`src/rtl/player_bullet_pkg.sv`:
```
// player_bullet_pkg: bullet geometry, timing, colour and FSM state type
package player_bullet_pkg;

    localparam int          BULLET_W        = 4;
    localparam int          BULLET_H        = 8;
    localparam int          BULLET_SPEED    = 6;
    localparam int          COOLDOWN_FRAMES = 10;
    localparam logic [23:0] BULLET_COLOR    = 24'hFFFF00;

    typedef enum logic [1:0] {B_IDLE, B_FLYING, B_COOLDOWN} bullet_state_t;

endpackage

```
`src/rtl/fire_sync.sv`:
```
// fire_sync: 2-FF synchroniser for the raw fire button plus rising-edge pulse
module fire_sync (
    input  logic pixel_clk,
    input  logic rst_n,
    input  logic fire_i,
    output logic rise_o
);

    logic [2:0] sync_q;

    // Two metastability stages followed by a history flop for edge detection
    always_ff @(posedge pixel_clk or negedge rst_n) begin
        if (!rst_n) sync_q <= 3'b000;
        else        sync_q <= {sync_q[1:0], fire_i};
    end

    assign rise_o = sync_q[1] & ~sync_q[2];

endmodule

```
`src/rtl/player_bullet.sv`:
```
// player_bullet: fire-button driven projectile with per-frame motion, cooldown and raster compare
module player_bullet
    import player_bullet_pkg::*;
(
    input  logic               pixel_clk,
    input  logic               rst_n,
    input  logic               fsync,
    input  logic signed [11:0] hpos,
    input  logic signed [11:0] vpos,
    input  logic               fire,
    input  logic signed [11:0] ship_x,
    input  logic signed [11:0] ship_top_y,
    input  logic               hit,
    output logic signed [11:0] bullet_x,
    output logic signed [11:0] bullet_y,
    output logic               bullet_active,
    output logic [7:0]         pixel [0:2],
    output logic               active,
    output logic [7:0]         shots_fired
);

    localparam logic signed [11:0] H12  = 12'(BULLET_H);
    localparam logic signed [11:0] S12  = 12'(BULLET_SPEED);
    localparam logic signed [11:0] HW12 = 12'(BULLET_W / 2);

    bullet_state_t      state_q, state_d;
    logic signed [11:0] x_q, x_d, y_q, y_d;
    logic               act_q, act_d, req_q, req_d, rise;
    logic [7:0]         cnt_q, cnt_d, shots_q, shots_d;

    fire_sync u_fire_sync (
        .pixel_clk (pixel_clk),
        .rst_n     (rst_n),
        .fire_i    (fire),
        .rise_o    (rise)
    );

    // State, position, request and counter registers; reset kills any bullet in flight
    always_ff @(posedge pixel_clk or negedge rst_n) begin
        if (!rst_n) begin
            state_q <= B_IDLE;
            x_q     <= '0;
            y_q     <= '0;
            act_q   <= 1'b0;
            req_q   <= 1'b0;
            cnt_q   <= '0;
            shots_q <= '0;
        end else begin
            state_q <= state_d;
            x_q     <= x_d;
            y_q     <= y_d;
            act_q   <= act_d;
            req_q   <= req_d;
            cnt_q   <= cnt_d;
            shots_q <= shots_d;
        end
    end

    // Next-state: fire edges latch only in IDLE; all motion and transitions happen on fsync
    always_comb begin
        state_d = state_q;
        x_d     = x_q;
        y_d     = y_q;
        act_d   = act_q;
        cnt_d   = cnt_q;
        shots_d = shots_q;
        req_d   = req_q | (rise && state_q == B_IDLE);
        if (fsync) begin
            case (state_q)
                B_IDLE: begin
                    if (req_q) begin
                        req_d = 1'b0;
                        if (ship_top_y >= H12) begin
                            x_d     = ship_x;
                            y_d     = ship_top_y - H12;
                            act_d   = 1'b1;
                            shots_d = (shots_q == 8'hFF) ? shots_q : shots_q + 8'd1;
                            state_d = B_FLYING;
                        end
                    end
                end
                B_FLYING: begin
                    if (hit || y_q < S12) begin
                        act_d   = 1'b0;
                        cnt_d   = 8'(COOLDOWN_FRAMES);
                        state_d = B_COOLDOWN;
                    end else begin
                        y_d = y_q - S12;
                    end
                end
                B_COOLDOWN: begin
                    state_d = (cnt_q == 8'd0) ? B_IDLE : B_COOLDOWN;
                    cnt_d   = (cnt_q == 8'd0) ? cnt_q : cnt_q - 8'd1;
                end
                default: state_d = B_IDLE;
            endcase
        end
    end

    assign bullet_x      = x_q;
    assign bullet_y      = y_q;
    assign bullet_active = act_q;
    assign shots_fired   = shots_q;

    assign active = act_q
                 && hpos >= x_q - HW12 && hpos <= x_q + HW12 - 12'sd1
                 && vpos >= y_q        && vpos <= y_q + H12 - 12'sd1;

    assign pixel[0] = active ? BULLET_COLOR[7:0]   : 8'h00;
    assign pixel[1] = active ? BULLET_COLOR[15:8]  : 8'h00;
    assign pixel[2] = active ? BULLET_COLOR[23:16] : 8'h00;

endmodule

```
`config.mk`:
```
export PLATFORM = asap7
export DESIGN_NAME = player_bullet
export DESIGN_NICKNAME = d
export VERILOG_FILES = /design/src/rtl/player_bullet_pkg.sv /design/src/rtl/fire_sync.sv /design/src/rtl/player_bullet.sv
export SDC_FILE = /design/constraint.sdc
export NUM_CORES = 1
export LEC_CHECK = 0
export BUFFER_PORTS_ARGS = -buffer_cell BUFx2_ASAP7_75t_R
export CAP_MARGIN = 10
export CORE_AREA = 1 1 13.4 13.6
export CORNER = WC
export CTS_CLUSTER_SIZE = 12
export DETAILED_ROUTE_END_ITERATION = 16
export DIE_AREA = 0 0 14.4 14.6
export PLACE_DENSITY = 0.78
export SLEW_MARGIN = 15
export SYNTH_ARGS = -nofsm -noshare
export SYNTH_HDL_FRONTEND = slang
export SYNTH_HIERARCHICAL = 1
export SYNTH_MINIMUM_KEEP_SIZE = 0
export SYNTH_SLANG_ARGS = --single-unit
```
`constraint.sdc`:
```
# times in ps, capacitances in fF
create_clock -name pixel_clk -period 580 [get_ports pixel_clk]
set_input_delay 29 -clock pixel_clk [delete_from_list [all_inputs] [get_ports pixel_clk]]
set_output_delay 29 -clock pixel_clk [all_outputs]
set_load 10 [all_outputs]
```
`asap7_excerpts/config.mk`:
```
# Some lines of asap7/config.mk
# A value set with ?= is a default, which the design's own settings replace.
export DONT_USE_CELLS          = *x1p*_ASAP7* *xp*_ASAP7*
export DONT_USE_CELLS          += SDF* ICG*
export IO_PLACER_H             ?= M4
export IO_PLACER_V             ?= M5
export PLACE_DENSITY ?= 0.60
export MIN_ROUTING_LAYER       ?= M2
export MIN_CLK_ROUTING_LAYER   ?= M4
export MAX_ROUTING_LAYER       ?= M7
```
`asap7_excerpts/tech.lef`:
```
# Some lines of asap7/lef/asap7_tech_1x_201209.lef
LAYER M2
  TYPE ROUTING ;
  DIRECTION HORIZONTAL ;
  WIDTH 0.018 ;
  PITCH 0.045 0.036 ;
END M2
LAYER M3
  TYPE ROUTING ;
  DIRECTION VERTICAL ;
  PITCH 0.036 ;
  WIDTH 0.018 ;
END M3
LAYER M4
  TYPE ROUTING ;
  DIRECTION HORIZONTAL ;
  PITCH 0.048 ;
  WIDTH 0.024 ;
END M4
LAYER M5
  TYPE ROUTING ;
  DIRECTION VERTICAL ;
  PITCH 0.048 ;
  WIDTH 0.024 ;
END M5
LAYER M6
  TYPE ROUTING ;
  DIRECTION HORIZONTAL ;
  PITCH 0.064 ;
  WIDTH 0.032 ;
END M6
LAYER M7
  TYPE ROUTING ;
  DIRECTION VERTICAL ;
  PITCH 0.064 ;
  WIDTH 0.032 ;
  TYPE ROUTING ;
  DIRECTION VERTICAL ;
END M7
# Some lines of asap7/lef/asap7sc7p5t_28_R_1x_220121a.lef
SITE asap7sc7p5t
  CLASS CORE ;
  SIZE 0.054 BY 0.270 ;
END asap7sc7p5t
```
`asap7_excerpts/setRC.tcl`:
```
# Some lines of asap7/setRC.tcl
# Resistance in kohm and capacitance in fF, per um of wire. Final timing uses extracted values instead.
set_layer_rc -layer M2 -resistance 4.62311E-02 -capacitance 1.84542E-01
set_layer_rc -layer M3 -resistance 3.63251E-02 -capacitance 1.53955E-01
set_layer_rc -layer M4 -resistance 2.03083E-02 -capacitance 1.89434E-01
set_layer_rc -layer M5 -resistance 1.93005E-02 -capacitance 1.71593E-01
set_layer_rc -layer M6 -resistance 1.18619E-02 -capacitance 1.76146E-01
set_layer_rc -layer M7 -resistance 1.25311E-02 -capacitance 1.47030E-01
set_wire_rc -signal -resistance 3.23151E-02 -capacitance 1.73323E-01
set_wire_rc -clock -resistance 5.13971E-02 -capacitance 1.44549E-01
```
`asap7_excerpts/cells.lib`:
```
/* An excerpt, not the whole library; the values are those that the flow read. It holds, for a
   selection of cell families, the type with the most instances after synthesis of the first run. It
   also covers part of the worst setup path after layout of the first run. Some of that path's arcs
   have their delay table, in full. Where several tables fit an arc's edges, the slowest sets its
   delay; tables that set no delay on this path are left out. All files have the units and
   conditions of the first. Other cells, attributes and tables are omitted. */
/* asap7/lib/NLDM/asap7sc7p5t_AO_RVT_SS_nldm_211120.lib.gz */
library (asap7sc7p5t_AO_RVT_SS_nldm_211120) {
  delay_model : table_lookup;
  capacitive_load_unit (1,ff);
  leakage_power_unit : "1pW";
  time_unit : "1ps";
  voltage_unit : "1V";
  nom_temperature : 100;
  nom_voltage : 0.63;
  operating_conditions (PVT_0P63V_100C) {
    process : 1;
    temperature : 100;
    voltage : 0.63;
  }
  lu_table_template (delay_template_7x7_x1) {
    variable_1 : input_net_transition;
    variable_2 : total_output_net_capacitance;
  }
  cell (AO21x1_ASAP7_75t_R) {
    area : 0.08748;
    leakage_power () {
      value : 1595.57;
    }
    pin (Y) {
      direction : output;
      function : "(A1 * A2) + (B)";
    }
    pin (A1) {
      direction : input;
      capacitance : 0.514506;
    }
    pin (A2) {
      direction : input;
      capacitance : 0.528252;
    }
    pin (B) {
      direction : input;
      capacitance : 0.529141;
    }
  }
  cell (AO222x2_ASAP7_75t_R) {
    area : 0.17496;
    pin (Y) {
      direction : output;
      function : "(A1 * A2) + (B1 * B2) + (C1 * C2)";
      timing () {
        related_pin : "B1";
        timing_sense : positive_unate;
        timing_type : combinational;
        when : "(A1 * !A2 * B2 * C1 * !C2)";
        cell_fall (delay_template_7x7_x1) {
          index_1 ("5, 10, 20, 40, 80, 160, 320");
          index_2 ("1.44, 2.88, 5.76, 11.52, 23.04, 46.08, 92.16");
          values ( \
            "63.1344, 70.0011, 80.6786, 97.9838, 128.151, 184.961, 296.943", \
            "64.39, 71.258, 81.97, 99.251, 129.434, 186.249, 298.219", \
            "66.5116, 73.3676, 84.0069, 101.39, 131.579, 188.385, 300.368", \
            "70.7026, 77.565, 88.2919, 105.611, 135.803, 192.636, 304.61", \
            "79.7274, 86.5711, 97.2358, 114.555, 144.446, 201.255, 313.21", \
            "94.2792, 101.552, 112.681, 130.422, 160.9, 217.761, 329.745", \
            "115.763, 123.538, 135.06, 153.693, 184.778, 242.267, 354.136" \
          );
        }
      }
    }
    pin (A1) {
      direction : input;
      capacitance : 0.505873;
    }
    pin (A2) {
      direction : input;
      capacitance : 0.476042;
    }
    pin (B1) {
      direction : input;
      capacitance : 0.502801;
    }
    pin (B2) {
      direction : input;
      capacitance : 0.460242;
    }
    pin (C1) {
      direction : input;
      capacitance : 0.547447;
    }
    pin (C2) {
      direction : input;
      capacitance : 0.504078;
    }
  }
}
/* asap7/lib/NLDM/asap7sc7p5t_INVBUF_RVT_SS_nldm_220122.lib.gz */
library (asap7sc7p5t_INVBUF_RVT_SS_nldm_211120) {
  cell (BUFx2_ASAP7_75t_R) {
    area : 0.0729;
    leakage_power () {
      value : 1885.9;
    }
    pin (Y) {
      direction : output;
      function : "A";
    }
    pin (A) {
      direction : input;
      capacitance : 0.5065;
    }
  }
  cell (INVx1_ASAP7_75t_R) {
    area : 0.04374;
    leakage_power () {
      value : 707.158;
    }
    pin (Y) {
      direction : output;
      function : "!A";
    }
    pin (A) {
      direction : input;
      capacitance : 0.578766;
    }
  }
}
/* asap7/lib/NLDM/asap7sc7p5t_OA_RVT_SS_nldm_211120.lib.gz */
library (asap7sc7p5t_OA_RVT_SS_nldm_211120) {
  lu_table_template (delay_template_7x7_x1) {
    variable_1 : input_net_transition;
    variable_2 : total_output_net_capacitance;
  }
  cell (OA211x2_ASAP7_75t_R) {
    area : 0.11664;
    pin (Y) {
      direction : output;
      function : "(A1 * B * C) + (A2 * B * C)";
      timing () {
        related_pin : "A1";
        timing_sense : positive_unate;
        timing_type : combinational;
        cell_fall (delay_template_7x7_x1) {
          index_1 ("5, 10, 20, 40, 80, 160, 320");
          index_2 ("1.44, 2.88, 5.76, 11.52, 23.04, 46.08, 92.16");
          values ( \
            "48.7493, 54.8439, 64.547, 80.7502, 109.99, 166.318, 278.167", \
            "49.9649, 56.0692, 65.7736, 81.9416, 111.195, 167.538, 279.357", \
            "52.2261, 58.3237, 67.9616, 84.1614, 113.373, 169.702, 281.57", \
            "56.8861, 62.9885, 72.6912, 88.8438, 118.083, 174.419, 286.267", \
            "65.9658, 72.1268, 81.8807, 97.9023, 127.023, 183.384, 295.138", \
            "79.7234, 86.2773, 96.5354, 113.163, 142.785, 199.203, 310.913", \
            "99.7409, 106.917, 117.877, 135.451, 165.633, 221.99, 334.234" \
          );
        }
      }
    }
    pin (A1) {
      direction : input;
      capacitance : 0.452518;
    }
    pin (A2) {
      direction : input;
      capacitance : 0.481403;
    }
    pin (B) {
      direction : input;
      capacitance : 0.364942;
    }
    pin (C) {
      direction : input;
      capacitance : 0.375156;
    }
  }
}
/* asap7/lib/NLDM/asap7sc7p5t_SEQ_RVT_SS_nldm_220123.lib */
library (asap7sc7p5t_SEQ_RVT_SS_nldm_220123) {
  cell (DFFASRHQNx1_ASAP7_75t_R) {
    area : 0.37908;
    leakage_power () {
      value : 4004.39;
    }
    pin (QN) {
      direction : output;
      function : "IQN";
    }
    pin (CLK) {
      direction : input;
      capacitance : 0.433982;
    }
    pin (D) {
      direction : input;
      capacitance : 0.527811;
    }
    pin (RESETN) {
      direction : input;
      capacitance : 0.704025;
    }
    pin (SETN) {
      direction : input;
      capacitance : 1.02641;
    }
    ff (IQN,IQNN) {
      clear : "!SETN";
      clocked_on : "CLK";
      next_state : "!D";
      preset : "!RESETN";
    }
  }
}
/* asap7/lib/NLDM/asap7sc7p5t_SIMPLE_RVT_SS_nldm_211120.lib.gz */
library (asap7sc7p5t_SIMPLE_RVT_SS_nldm_211120) {
  lu_table_template (delay_template_7x7_x1) {
    variable_1 : input_net_transition;
    variable_2 : total_output_net_capacitance;
  }
  cell (OR3x1_ASAP7_75t_R) {
    area : 0.08748;
    pin (Y) {
      direction : output;
      function : "(A) + (B) + (C)";
      timing () {
        related_pin : "A";
        timing_sense : positive_unate;
        timing_type : combinational;
        cell_fall (delay_template_7x7_x1) {
          index_1 ("5, 10, 20, 40, 80, 160, 320");
          index_2 ("0.72, 1.44, 2.88, 5.76, 11.52, 23.04, 46.08");
          values ( \
            "40.2782, 45.7847, 54.8203, 70.3233, 98.9317, 154.837, 266.233", \
            "41.0128, 46.5391, 55.5728, 71.062, 99.6926, 155.596, 266.997", \
            "43.2267, 48.7517, 57.772, 73.2835, 101.901, 157.831, 269.216", \
            "48.7704, 54.2611, 63.2867, 78.7947, 107.433, 163.352, 274.741", \
            "58.1873, 64.1409, 73.3708, 89.0467, 117.685, 173.83, 285.179", \
            "71.2779, 77.2032, 86.6937, 102.781, 132.016, 187.896, 299.295", \
            "89.822, 96.1613, 106.068, 122.492, 151.865, 208.502, 320.693" \
          );
        }
      }
    }
    pin (A) {
      direction : input;
      capacitance : 0.549179;
    }
    pin (B) {
      direction : input;
      capacitance : 0.510903;
    }
    pin (C) {
      direction : input;
      capacitance : 0.511424;
    }
  }
}
```
======== Use of the excerpt's cells after synthesis of the first run ========
instances and area
  cell                           number  total area (um^2)
  AO21x1                         60      5.249
  INVx1                          54      2.362
  BUFx2                          52      3.791
  DFFASRHQNx1                    47      17.817
  OR3x1                          26      2.274
  OA211x2                        16      1.866
  AO222x2                        1       0.175
  types not in the excerpt (36)  300     34.234
  all cells                      556     67.768

======== Cell delays on the worst setup path of the routed design of the first run ========
Extracted parasitics: loads include the wires, and delays are computed at the effective capacitance, not at the whole load.
launch
  kind .................................... flip-flop to output port
  clock arrival at the launching flip-flop .. 82.6 ps
arc by arc
  cell         pins       edge in and out  wire delay to the input (ps)  input slew (ps)  load (fF)  cell delay (ps)  arrival at the output (ps)
  DFFASRHQNx1  CLK to QN  rise to rise     0.0                           38.8             2.70       107.3            189.9
  BUFx3        A to Y     rise to rise     0.1                           60.1             3.79       44.6             234.5
  AND3x1       A to Y     rise to rise     0.3                           25.9             1.04       40.7             275.5
  XNOR2x2      B to Y     rise to fall     0.1                           24.4             1.74       58.2             333.9
  OA21x2       A1 to Y    fall to fall     0.1                           20.4             0.57       36.8             370.7
  AO222x2      B1 to Y    fall to fall     0.0                           13.4             0.63       61.3             432.0
  OA211x2      A2 to Y    fall to fall     0.1                           20.7             1.03       50.9             483.0
  OR3x1        A to Y     fall to fall     0.1                           21.9             1.26       47.8             531.0
  AO22x2       B2 to Y    fall to fall     0.1                           24.3             1.65       44.4             575.4
  OA211x2      A1 to Y    fall to fall     0.1                           19.2             7.21       71.0             646.5
  BUFx3        A to Y     fall to fall     1.9                           55.6             10.17      57.6             706.0
end of the path
  arrival time ............................ 706.9 ps
  required time ........................... 551.0 ps
  slack ................................... -155.9 ps

==> load_flow_metrics.sql, run 1 <==
INSERT INTO impl_metrics (metric_group, metric, value, unit) VALUES
('status', 'run_status', 'complete, but fails checks', ''),
('status', 'violations', 'setup timing', ''),
('synthesis', 'area_share_of_fa_ha_maj_cells_after_synthesis', '1.55', '%'),
('finish', 'layoutNonFillerInstCount', '876', ''),
('placement', 'placedCellCount', '835', ''),
('synthesis', 'synthesis.instances', '556', ''),
('sta', 'grt_setup_unrepaired', 'yes', ''),
('worst_setup_path', 'worst_setup_path_end_kind', 'primary output', ''),
('detailed_routing', 'dr.pass1.iters', '4', ''),
('finish', 'drive_above_1_share', '48.7', '%'),
('floorplan', 'die_w', '14.4', 'µm'),
('synthesis', 'share_of_the_synthesized_area_in_compound_gates_ao_oa_aoi_oai', '29.1', '%'),
('worst_setup_path', 'r2r_setup_slack', '15', 'ps'),
('worst_setup_path', 'r2r_start', 'bullet_y[4]$_DFFE_PN0P_', ''),
('finish', 'insertedDiodeCount', '0', ''),
('synthesis', 'fraction_of_post_synthesis_cell_area_in_the_top_cell_type_by_area', '26.3', '%'),
('placement', 'gpl.final_weighted_congestion', '0.610', ''),
('grt', 'via_count_of_the_first_global_routing_pass', '5663', ''),
('min_path', 'hold_start', 'fsync', ''),
('worst_setup_path', 'cp.buffers_inverters', '2', ''),
('worst_setup_path', 'cp_top_family', 'compound AO/OA/AOI/OAI gates', ''),
('floorplan', 'floorplan.initialDensity', '44.1', '%'),
('grt', 'grt_first_pass_wirelength', '2.51', 'mm'),
('detailed_routing', 'dr_total_vias', '5926', ''),
('detailed_routing', 'post_drt_via_cell_ratio', '6.76', ''),
('job', 'timing.max_cap.violations', '0', ''),
('sta', 'slew-limit-headroom', '46.5', '%'),
('finish', 'postLayoutCellArea', '87.2', 'µm²'),
('floorplan', 'core_area', '154', 'µm²'),
('synthesis', 'synth-async-reset-ratio', '100', '%'),
('clock_network', 'clkLatencyLatePin', '85', 'ps'),
('floorplan', 'die_area', '210', 'µm²'),
('sta', 'number_of_setup_violations_in_the_final_report', '17', ''),
('synthesis', 'synth_top_cells_by_area', 'DFFASRHQNx1, AO21x1, XNOR2x2, BUFx2, OA21x2', ''),
('worst_setup_path', 'worst-endpoint-arrival', '707', 'ps'),
('placement', 'dpl_cell_area', '82.9', 'µm²'),
('floorplan', 'die_h', '14.6', 'µm'),
('synthesis', 'most_common_cell_in_the_synthesized_netlist', 'AO21x1', ''),
('synthesis', 'yosysWarnings', '33', ''),
('finish', 'flow.area_growth_from_synthesis', '28.7', '%'),
('synthesis', 'ys_ff_latch', '47', ''),
('sta', 'min_period_over_period', '127', '%'),
('sta', 'timing.final.max_slew_violations', '0', ''),
('worst_setup_path', 'worstSetupPathType', 'register to primary output', ''),
('placement', 'hpwlAfterDp', '1.30', 'mm'),
('detailed_routing', 'route.m3.wl', '831', 'µm'),
('pwr', 'power.ir.vdd_worst', '0.00194', 'V'),
('detailed_routing', 'routed_wirelength', '1.57', 'mm'),
('grt', 'track_usage', '8.98', '%'),
('synthesis', 'yosys_most_used_dff', 'DFFASRHQNx1', ''),
('floorplan', 'pin_count', '111', ''),
('placement', 'io_buffers', '102', ''),
('clock_network', 'h-tree-depth', '2', ''),
('synthesis', 'synth.largest_area_cell', 'DFFASRHQNx1', ''),
('detailed_routing', 'route.antenna.remaining_nets', '0', ''),
('floorplan', 'row_count', '46', ''),
('worst_setup_path', 'crit_path_cell_trace', 'BUFx3 -> AND3x1 -> XNOR2x2 -> OA21x2 -> AO222x2 -> OA211x2 -> OR3x1 -> AO22x2 -> OA211x2 -> BUFx3', ''),
('sta', 'post_route_worst_setup_slack', '-156', 'ps'),
('synthesis', 'synth.yosys.seq_area_share', '26.3', '%'),
('synthesis', 'syn_avg_cell_area', '0.122', 'µm²'),
('min_path', 'worst_hold_path_type', 'input port to register', ''),
('worst_setup_path', 'critPathMaxStageDelay', '107', 'ps'),
('worst_setup_path', 'worst_path_max_delay_cell', 'DFFASRHQNx1', ''),
('clock_network', 'cts_tree', 'done', ''),
('synthesis', 'post_synth_most_frequent_cells', 'AO21x1, INVx1, BUFx2', ''),
('sta', 'achievable-frequency', '1.36', 'GHz'),
('finish', 'finalNetCount', '836', ''),
('sta', 'post_route_minimum_period', '736', 'ps'),
('detailed_routing', 'wl_m4', '146', 'µm'),
('detailed_routing', 'detailedRoute.firstIterationViolations', '158', ''),
('pwr', 'internal_power', '0.381', 'mW');
power by group through the flow:
stage	Sequential, mW	Combinational (mW)	Clock, mW
4_1_cts	0.132	0.559	0.0448
2_1_floorplan	0.132	0.439	0
5_1_grt	0.134	0.584	0.0471
6_report	0.132	0.563	0.0435
3_5_place_dp	0.134	0.549	0
3_3_place_gp	0.133	0.541	0
how the worst max path moves through the flow:
stage / start / to / cells after the start / slack [ps]
after floorplan: bullet_x[3]$_DFFE_PN0P_ / pixel[0] / 11 / -70
after global placement: bullet_x[1]$_DFFE_PN0P_ / pixel[14] / 10 / -78
after detailed placement: bullet_x[1]$_DFFE_PN0P_ / pixel[15] / 10 / -90
after global routing: bullet_x[1]$_DFFE_PN0P_ / pixel[11] / 9 / -178
final: bullet_x[1]$_DFFE_PN0P_ / pixel[7] / 10 / -156
after CTS: bullet_x[1]$_DFFE_PN0P_ / pixel[15] / 10 / -160
registers in the layout (all words and copies together) (netlist names):
signal	flops
bullet_y	12
bullet_active	1
state_q	2
shots_fired	8
u_fire_sync/sync_q	3
bullet_x	12
cnt_q	8
req_q	1
stage by stage:
stage	setup TNS, ps	hold WS [ps]	worst slack (ps)	util [%]
after floorplan	-1141	0.752	-69.5	-
after global placement	-1322	36.2	-78.2	53.9
after detailed placement	-1530	35.9	-90.4	53.9
after CTS	-2694	0.822	-160	56.3
after global routing	-2985	4.51	-178	56.8
final	-2625	6.13	-156	56.8
tightest hold or removal path, stage by stage:
cell,delay [ps]
BUFx2,19
BUFx2,31
AO21x1,29
NAND2x1,11
per-layer routing:
layer	global-route usage, %	vias to the layer above
M2	18.2	3157
M5	2.77	0
M4	1.76	70
M6	0	0
M3	20.4	361
M7	0	-
M1	-	2338
layout by cell type, fill, tap and decap left out, types with 13 or more instances in the layout:
cell	count
AND3x1	36
AND2x2	19
OR3x1	26
XOR2x2	13
BUFx3	22
OA211x2	17
INVx1	49
OA21x2	32
DFFASRHQNx1	47
OR2x2	13
OAI21x1	24
BUFx2	191
NOR2x1	15
XNOR2x2	26
NAND2x1	16
BUFx6f	16
TIEHIx1	47
AO21x1	60
cell families after synthesis:
| kind of cell | after synthesis |
|---|---|
| AOI/OAI and AO/OA | 179 |
| and+or+nand+nor | 161 |
| other | 3 |
| xor gates and xnor gates | 41 |
| DFF | 47 |
| adders and majority gates | 8 |
| buffers and inverters | 117 |
timing repair:
action                                 in CTS  in global routing
hold buffers                               23                  2
setup endpoints to repair                  17                 24
pin swaps                                   9                  3
setup buffers                               1                  4
endpoints found under the hold margin      40                  2
cloned                                      1                  2
gates resized for setup                    41                  4
final cells by class:
type / count / area [µm²]
clock buffers: 6 / 0.685
repair buffers: 229 / 18.2
flip-flops and latches: 47 / 17.8
multi-input cells: 390 / 42.7
well taps: 92 / 2.68
fillers: 811 / 66.4
inverters: 55 / 2.52
clock inverters: 2 / 0.190
tie cells: 55 / 2.41
Note: power is estimated with default switching activity, not from simulation.
==> inputs of run 2 (changes only) <==
--- a/config.mk
+++ b/config.mk
@@ -7,12 +7,12 @@
 export LEC_CHECK = 0
 export BUFFER_PORTS_ARGS = -buffer_cell BUFx2_ASAP7_75t_R
 export CAP_MARGIN = 10
-export CORE_AREA = 1 1 13.4 13.6
+export CORE_AREA = 1 1 9.8 18.7
 export CORNER = WC
 export CTS_CLUSTER_SIZE = 12
 export DETAILED_ROUTE_END_ITERATION = 16
-export DIE_AREA = 0 0 14.4 14.6
-export PLACE_DENSITY = 0.78
+export DIE_AREA = 0 0 10.8 19.7
+export PLACE_DENSITY = 0.77
 export SLEW_MARGIN = 15
 export SYNTH_ARGS = -nofsm -noshare
 export SYNTH_HDL_FRONTEND = slang
==> load_flow_metrics.sql, run 2 (synthesis gave the netlist of run 1 again) <==
INSERT INTO impl_metrics (metric_group, metric, value, unit) VALUES
('worst_setup_path', 'timing.critical_path.from_type', 'register', ''),
('job', 'timing.max_cap.violations', '0', ''),
('status', 'run_status', 'complete, but fails checks', ''),
('detailed_routing', 'route.antenna.remaining_nets', '0', ''),
('clock_network', 'cts-buffers-inserted', '5', ''),
('grt', 'grt_first_pass_wirelength', '2.45', 'mm'),
('detailed_routing', 'post_drt_via_cell_ratio', '6.47', ''),
('sta', 'min_period_over_period', '128', '%'),
('pwr', 'power.density_cell_area', '8370', 'nW/µm²'),
('worst_setup_path', 'worst-endpoint-required', '551', 'ps'),
('floorplan', 'row_count', '65', ''),
('clock_network', 'clkTransAtPathRegs', '44', 'ps'),
('clock_network', 'clockRootBuffer', 'BUFx4', ''),
('placement', 'io_buffers', '102', ''),
('detailed_routing', 'wl_m4', '155', 'µm'),
('sta', 'skew', '6.44', 'ps'),
('sta', 'achievable-frequency', '1.35', 'GHz'),
('grt', 'globalRouteOverflowTotal', '0', ''),
('sta', 'report.final.hold_viol_count', '0', ''),
('grt', 'grt_start_max_net_pins', '19', ''),
('clock_network', 'clkLatencyLatePin', '86', 'ps'),
('finish', 'insertedDiodeCount', '0', ''),
('pwr', 'power_switching_share', '48.4', '%'),
('pwr', 'clock_share_of_power', '5.6', '%'),
('sta', 'post_route_minimum_period', '741', 'ps'),
('worst_setup_path', 'worstSetupPathType', 'register to primary output', ''),
('sta', 'post_route_worst_setup_slack', '-161', 'ps'),
('placement', 'pre_cts_ws', '-81.2', 'ps'),
('sta', 'timing.final.max_slew_violations', '0', ''),
('worst_setup_path', 'worst_setup_path_end_kind', 'primary output', ''),
('floorplan', 'die_h', '19.7', 'µm'),
('detailed_routing', 'dr.pass1.iters', '4', ''),
('pwr', 'power_switching', '0.357', 'mW'),
('pwr', 'proportion_of_power_drawn_by_flip_flops_and_latches', '17.6', '%'),
('pwr', 'combPwrFrac', '76.8', '%'),
('clock_network', 'h-tree-depth', '2', ''),
('placement', 'hpwlAfterDp', '1.23', 'mm'),
('sta', 'grt_setup_unrepaired', 'yes', ''),
('pwr', 'power.total', '0.739', 'mW'),
('worst_setup_path', 'reg2regPathDepth', '12', ''),
('pwr', 'internal_power', '0.381', 'mW'),
('finish', 'leading_cell_type_in_the_layout_fill_and_taps_excluded', 'BUFx2', ''),
('detailed_routing', 'routed_wirelength', '1.56', 'mm'),
('finish', 'layout_common_cells', 'BUFx2, AO21x1, INVx1', ''),
('worst_setup_path', 'r2r_setup_slack', '9', 'ps'),
('grt', 'track_usage', '8.71', '%'),
('sta', 'number_of_setup_violations_in_the_final_report', '17', ''),
('clock_network', 'cts_tree', 'done', ''),
('worst_setup_path', 'crit_fanout', '9', ''),
('detailed_routing', 'detailedRoute.firstIterationViolations', '105', ''),
('pwr', 'power.static_leakage', '983', 'nW'),
('detailed_routing', 'dr_total_vias', '5917', ''),
('sta', 'slew-limit-headroom', '63.7', '%'),
('finish', 'flow.area_growth_from_synthesis', '30.3', '%'),
('clock_network', 'cts.sink_count', '47', ''),
('finish', 'finalNetCount', '836', ''),
('floorplan', 'core_area', '154', 'µm²'),
('min_path', 'hold-path-cell-count', '4', ''),
('worst_setup_path', 'worst-endpoint-arrival', '712', 'ps'),
('detailed_routing', 'drcViolationCount', '0', ''),
('floorplan', 'pin_count', '111', ''),
('sta', 'tightestPinTransition', '116', 'ps'),
('floorplan', 'die_area', '213', 'µm²'),
('status', 'violations', 'setup timing', ''),
('detailed_routing', 'drt-m2-wl', '531', 'µm'),
('pwr', 'power.ir.vdd_worst', '0.00211', 'V'),
('detailed_routing', 'route.m3.wl', '820', 'µm'),
('floorplan', 'die_w', '10.8', 'µm'),
('clock_network', 'clockBufferDepth', '2', ''),
('finish', 'drive_above_1_share', '48.9', '%'),
('placement', 'gpl.final_weighted_congestion', '0.548', ''),
('grt', 'via_count_of_the_first_global_routing_pass', '5456', ''),
('detailed_routing', 'drt-wirelength-per-cell', '1.70', 'µm'),
('floorplan', 'floorplan.initialDensity', '44.1', '%'),
('min_path', 'worst_hold_path_type', 'input port to register', '');
[run 2: repair_timing]
action,4_1_cts,5_1_grt
endpoints found under the hold margin,47,0
gates cloned,1,2
gates resized for setup,38,11
setup buffers,2,4
setup endpoints to repair,17,23
hold buffers,23,0
pin swaps,10,0
[run 2: final timing paths]
| check | end | from |
|---|---|---|
| max | pixel[9] | bullet_x[1]$_DFFE_PN0P_ |
| min | bullet_y[2]$_DFFE_PN0P_ | ship_top_y[2] |
| max reg2reg | bullet_y[1]$_DFFE_PN0P_ | bullet_y[3]$_DFFE_PN0P_ |
| min reg2reg | u_fire_sync/sync_q[1]$_DFF_PN0_ | u_fire_sync/sync_q[0]$_DFF_PN0_ |
| max in group asynchronous | state_q[0]$_DFFE_PN0P_ | rst_n |
| min in group asynchronous | state_q[1]$_DFFE_PN0P_ | rst_n |
[run 2: critical path, cell delays in order (launching register included)]
cell	delay, ps
DFFASRHQNx1	104
BUFx3	44
AND3x1	43
XNOR2x2	60
OA21x2	37
AO222x2	62
OA211x2	49
OR3x1	52
AO22x2	46
OA211x2	71
BUFx3	57
[run 2: area by class of cell]
class,instances,area (µm²)
fillers,836,65.2
tie cells,55,2.41
inverters,55,2.52
clock buffers,5,0.510
well taps,130,3.79
repair buffers,229,18.2
clock inverters,3,0.292
multi-input cells,390,42.7
flip-flops and latches,47,17.8
[run 2: layer usage]
metal / part of all wire [%] / up-vias / track usage [%]
M5: 3.2 / 0 / 2.18
M1: - / 2336 / -
M2: 34 / 3175 / 18.9
M7: 0 / - / 0
M3: 53 / 351 / 18.9
M4: 10 / 55 / 2.04
M6: 0 / 0 / 0
[run 2: metrics by stage]
stage	instance area, µm²	cells	setup TNS [ps]	utilization (%)	hold WS (ps)
floorplan	71.4	608	-1141	-	0.752
global placement	83.9	874	-1179	54.7	36.0
detailed placement	83.9	874	-1371	54.7	35.9
CTS	87.6	908	-2679	57.0	0.990
global route	88.3	914	-3071	57.5	0.0559
finish	88.3	914	-2719	57.5	0.675
[run 2: power groups by stage]
| stage | sequential, mW | combinational [mW] | clock, mW |
|---|---|---|---|
| 5_1_grt | 0.132 | 0.589 | 0.0437 |
| 2_1_floorplan | 0.132 | 0.439 | 0 |
| 3_3_place_gp | 0.132 | 0.545 | 0 |
| 6_report | 0.130 | 0.567 | 0.0414 |
| 3_5_place_dp | 0.133 | 0.550 | 0 |
| 4_1_cts | 0.130 | 0.561 | 0.0415 |
==> inputs of run 3 (changes only) <==
--- a/config.mk
+++ b/config.mk
@@ -5,14 +5,14 @@
 export SDC_FILE = /design/constraint.sdc
 export NUM_CORES = 1
 export LEC_CHECK = 0
-export BUFFER_PORTS_ARGS = -buffer_cell BUFx2_ASAP7_75t_R
 export CAP_MARGIN = 10
 export CORE_AREA = 1 1 9.8 18.7
 export CORNER = WC
 export CTS_CLUSTER_SIZE = 12
 export DETAILED_ROUTE_END_ITERATION = 16
 export DIE_AREA = 0 0 10.8 19.7
-export PLACE_DENSITY = 0.77
+export DONT_BUFFER_PORTS = 1
+export PLACE_DENSITY = 0.71
 export SLEW_MARGIN = 15
 export SYNTH_ARGS = -nofsm -noshare
 export SYNTH_HDL_FRONTEND = slang
==> load_flow_metrics.sql, run 3 (synthesis gave the netlist of run 1 again) <==
INSERT INTO impl_metrics (metric_group, metric, value, unit) VALUES
('status', 'run_status', 'complete, but fails checks', ''),
('status', 'violations', 'setup timing', ''),
('finish', 'drive_above_1_share', '44.3', '%'),
('grt', 'grt_start_max_net_pins', '48', ''),
('worst_setup_path', 'worst-endpoint-required', '551', 'ps'),
('floorplan', 'floorplan.initialDensity', '44.1', '%'),
('pwr', 'proportion_of_power_drawn_by_flip_flops_and_latches', '18.3', '%'),
('detailed_routing', 'drcViolationCount', '0', ''),
('clock_network', 'clkLatencyLatePin', '83', 'ps'),
('finish', 'flow.area_growth_from_synthesis', '24.0', '%'),
('detailed_routing', 'route.m3.wl', '788', 'µm'),
('sta', 'slew-limit-headroom', '45.1', '%'),
('clock_network', 'clkTransAtPathRegs', '39', 'ps'),
('grt', 'via_count_of_the_first_global_routing_pass', '5253', ''),
('pwr', 'power_switching', '0.346', 'mW'),
('placement', 'hpwlAfterDp', '1.20', 'mm'),
('sta', 'min_period_over_period', '129', '%'),
('clock_network', 'clockBufferDepth', '2', ''),
('finish', 'insertedDiodeCount', '0', ''),
('job', 'timing.max_cap.violations', '0', ''),
('grt', 'track_usage', '8.55', '%'),
('worst_setup_path', 'worst-endpoint-arrival', '718', 'ps'),
('pwr', 'power_switching_share', '47.7', '%'),
('detailed_routing', 'post_drt_via_cell_ratio', '6.56', ''),
('finish', 'finalNetCount', '775', ''),
('pwr', 'clock_share_of_power', '6.3', '%'),
('detailed_routing', 'routed_wirelength', '1.50', 'mm'),
('worst_setup_path', 'r2r_start', 'bullet_y[1]$_DFFE_PN0P_', ''),
('floorplan', 'pin_count', '111', ''),
('clock_network', 'h-tree-depth', '2', ''),
('clock_network', 'cts.sink_count', '47', ''),
('worst_setup_path', 'worstSetupPathType', 'register to primary output', ''),
('pwr', 'power.ir.vdd_worst', '0.00277', 'V'),
('detailed_routing', 'drt-m2-wl', '497', 'µm'),
('grt', 'globalRouteOverflowTotal', '0', ''),
('sta', 'number_of_setup_violations_in_the_final_report', '17', ''),
('grt', 'grt_first_pass_wirelength', '2.40', 'mm'),
('pwr', 'combPwrFrac', '75.4', '%'),
('finish', 'ff_latch_area', '17.8', 'µm²'),
('finish', 'post-route-util', '54.7', '%'),
('floorplan', 'core_area', '154', 'µm²'),
('floorplan', 'die_h', '19.7', 'µm'),
('worst_setup_path', 'timing.critical_path.from', 'bullet_x[2]$_DFFE_PN0P_', ''),
('sta', 'report.final.hold_viol_count', '0', ''),
('finish', 'nFillCells', '824', ''),
('worst_setup_path', 'r2r_end', 'cnt_q[4]$_DFFE_PN0P_', ''),
('detailed_routing', 'drt-wirelength-per-cell', '1.76', 'µm'),
('worst_setup_path', 'timing.critical_path.from_type', 'register', ''),
('detailed_routing', 'dr.pass1.iters', '4', ''),
('sta', 'final.hold.worst_slack', '5.11', 'ps'),
('floorplan', 'die_w', '10.8', 'µm'),
('min_path', 'worst_hold_path_type', 'input port to register', ''),
('clock_network', 'cts_tree', 'done', ''),
('sta', 'achievable-frequency', '1.34', 'GHz'),
('worst_setup_path', 'destination_of_the_critical_timing_path', 'pixel[6]', ''),
('placement', 'gpl.final_weighted_congestion', '0.564', ''),
('clock_network', 'clockRootBuffer', 'BUFx4', ''),
('worst_setup_path', 'reg2regPathDepth', '11', ''),
('pwr', 'power.density_cell_area', '8640', 'nW/µm²'),
('finish', 'leading_cell_type_in_the_layout_fill_and_taps_excluded', 'BUFx2', ''),
('pwr', 'power.total', '0.726', 'mW'),
('pwr', 'power.static_leakage', '923', 'nW'),
('worst_setup_path', 'r2r_setup_slack', '9', 'ps'),
('detailed_routing', 'route.antenna.remaining_nets', '0', ''),
('floorplan', 'row_count', '65', ''),
('sta', 'timing.final.max_slew_violations', '0', ''),
('detailed_routing', 'detailedRoute.firstIterationViolations', '149', ''),
('finish', 'layout_common_cells', 'BUFx2, AO21x1, INVx1', ''),
('floorplan', 'die_area', '213', 'µm²'),
('pwr', 'internal_power', '0.379', 'mW'),
('detailed_routing', 'dr_total_vias', '5599', ''),
('sta', 'post_route_worst_setup_slack', '-167', 'ps'),
('sta', 'skew', '5.48', 'ps'),
('finish', 'multi_input_logic_area', '42.6', 'µm²'),
('worst_setup_path', 'critPathMaxStageDelay', '123', 'ps'),
('worst_setup_path', 'worst_setup_path_end_kind', 'primary output', ''),
('sta', 'grt_setup_unrepaired', 'yes', ''),
('worst_setup_path', 'crit_path_cell_trace', 'OR5x1 -> OR5x1 -> XNOR2x1 -> XNOR2x1 -> OR4x1 -> AOI211x1 -> OA211x2 -> OA211x2 -> BUFx10', ''),
('placement', 'io_buffers', '0', ''),
('clock_network', 'cts-buffers-inserted', '5', ''),
('sta', 'tightestPinTransition', '176', 'ps'),
('min_path', 'hold_start', 'ship_top_y[6]', ''),
('detailed_routing', 'wl_m4', '157', 'µm'),
('worst_setup_path', 'crit_fanout', '6', ''),
('worst_setup_path', 'worst_path_max_delay_cell', 'DFFASRHQNx1', ''),
('sta', 'post_route_minimum_period', '747', 'ps');
## run 3: metrics by stage
| stage | setup TNS [ps] | setup slack (ps) | cell area [µm²] | std cells |
|---|---|---|---|---|
| final | -2804 | -167 | 84.1 | 853 |
| after global routing | -3168 | -187 | 84.1 | 853 |
| after CTS | -2887 | -171 | 83.0 | 843 |
| after detailed placement | -1692 | -105 | 77.6 | 781 |
| after global placement | -1613 | -100 | 77.6 | 781 |
| after floorplan | -1141 | -69.5 | 71.4 | 608 |
## run 3: worst min-delay path by stage
stage | end | slack, ps | depth (start not counted)
after detailed placement | shots_fired[2]$_DFFE_PN0P_ | 2 | 0
after global placement | shots_fired[2]$_DFFE_PN0P_ | 2 | 0
after global routing | bullet_y[1]$_DFFE_PN0P_ | 3 | 3
final | bullet_y[7]$_DFFE_PN0P_ | 5 | 4
after floorplan | bullet_active$_DFFE_PN0P_ | 0.8 | 0
after CTS | bullet_x[3]$_DFFE_PN0P_ | 0.2 | 3
## run 3: layout make-up
class	count	share of cell area, %
multi-input combinational	389	50.7
inverter	55	3.00
sequential	47	21.2
tap	130	4.51
timing repair buffer	169	16.6
tie	55	2.86
clock buffer	8	1.11
## run 3: what timing repair did
action / in CTS / in global routing
setup endpoints to repair: 22 / 29
hold buffers: 50 / 1
pin swaps: 2 / 11
setup buffers: 4 / 8
cloned: 0 / 1
endpoints found under the hold margin: 71 / 1
## run 3: power groups by stage
stage / sequential (mW) / combinational, mW / clock (mW)
final: 0.133 / 0.548 / 0.0456
after global routing: 0.135 / 0.568 / 0.0485
after CTS: 0.133 / 0.539 / 0.0464
after detailed placement: 0.135 / 0.523 / 0
after global placement: 0.134 / 0.519 / 0
after floorplan: 0.132 / 0.439 / 0
## run 3: worst max-delay path, delay by kind of cell, from the launching register on
kind,cells,cell delay [ps]
simple gates,3,226
flops,1,123
compound gates,3,120
xor+xnor,2,84
buf+inv,1,78
## run 3: routing by layer
metal	global-route usage (%)	share of wire, %	vias up
M7	0	0	-
M6	0	0	0
M5	2.10	3.9	0
M4	3.12	10	52
M3	18.7	52	309
M2	17.4	33	3026
M1	-	-	2212
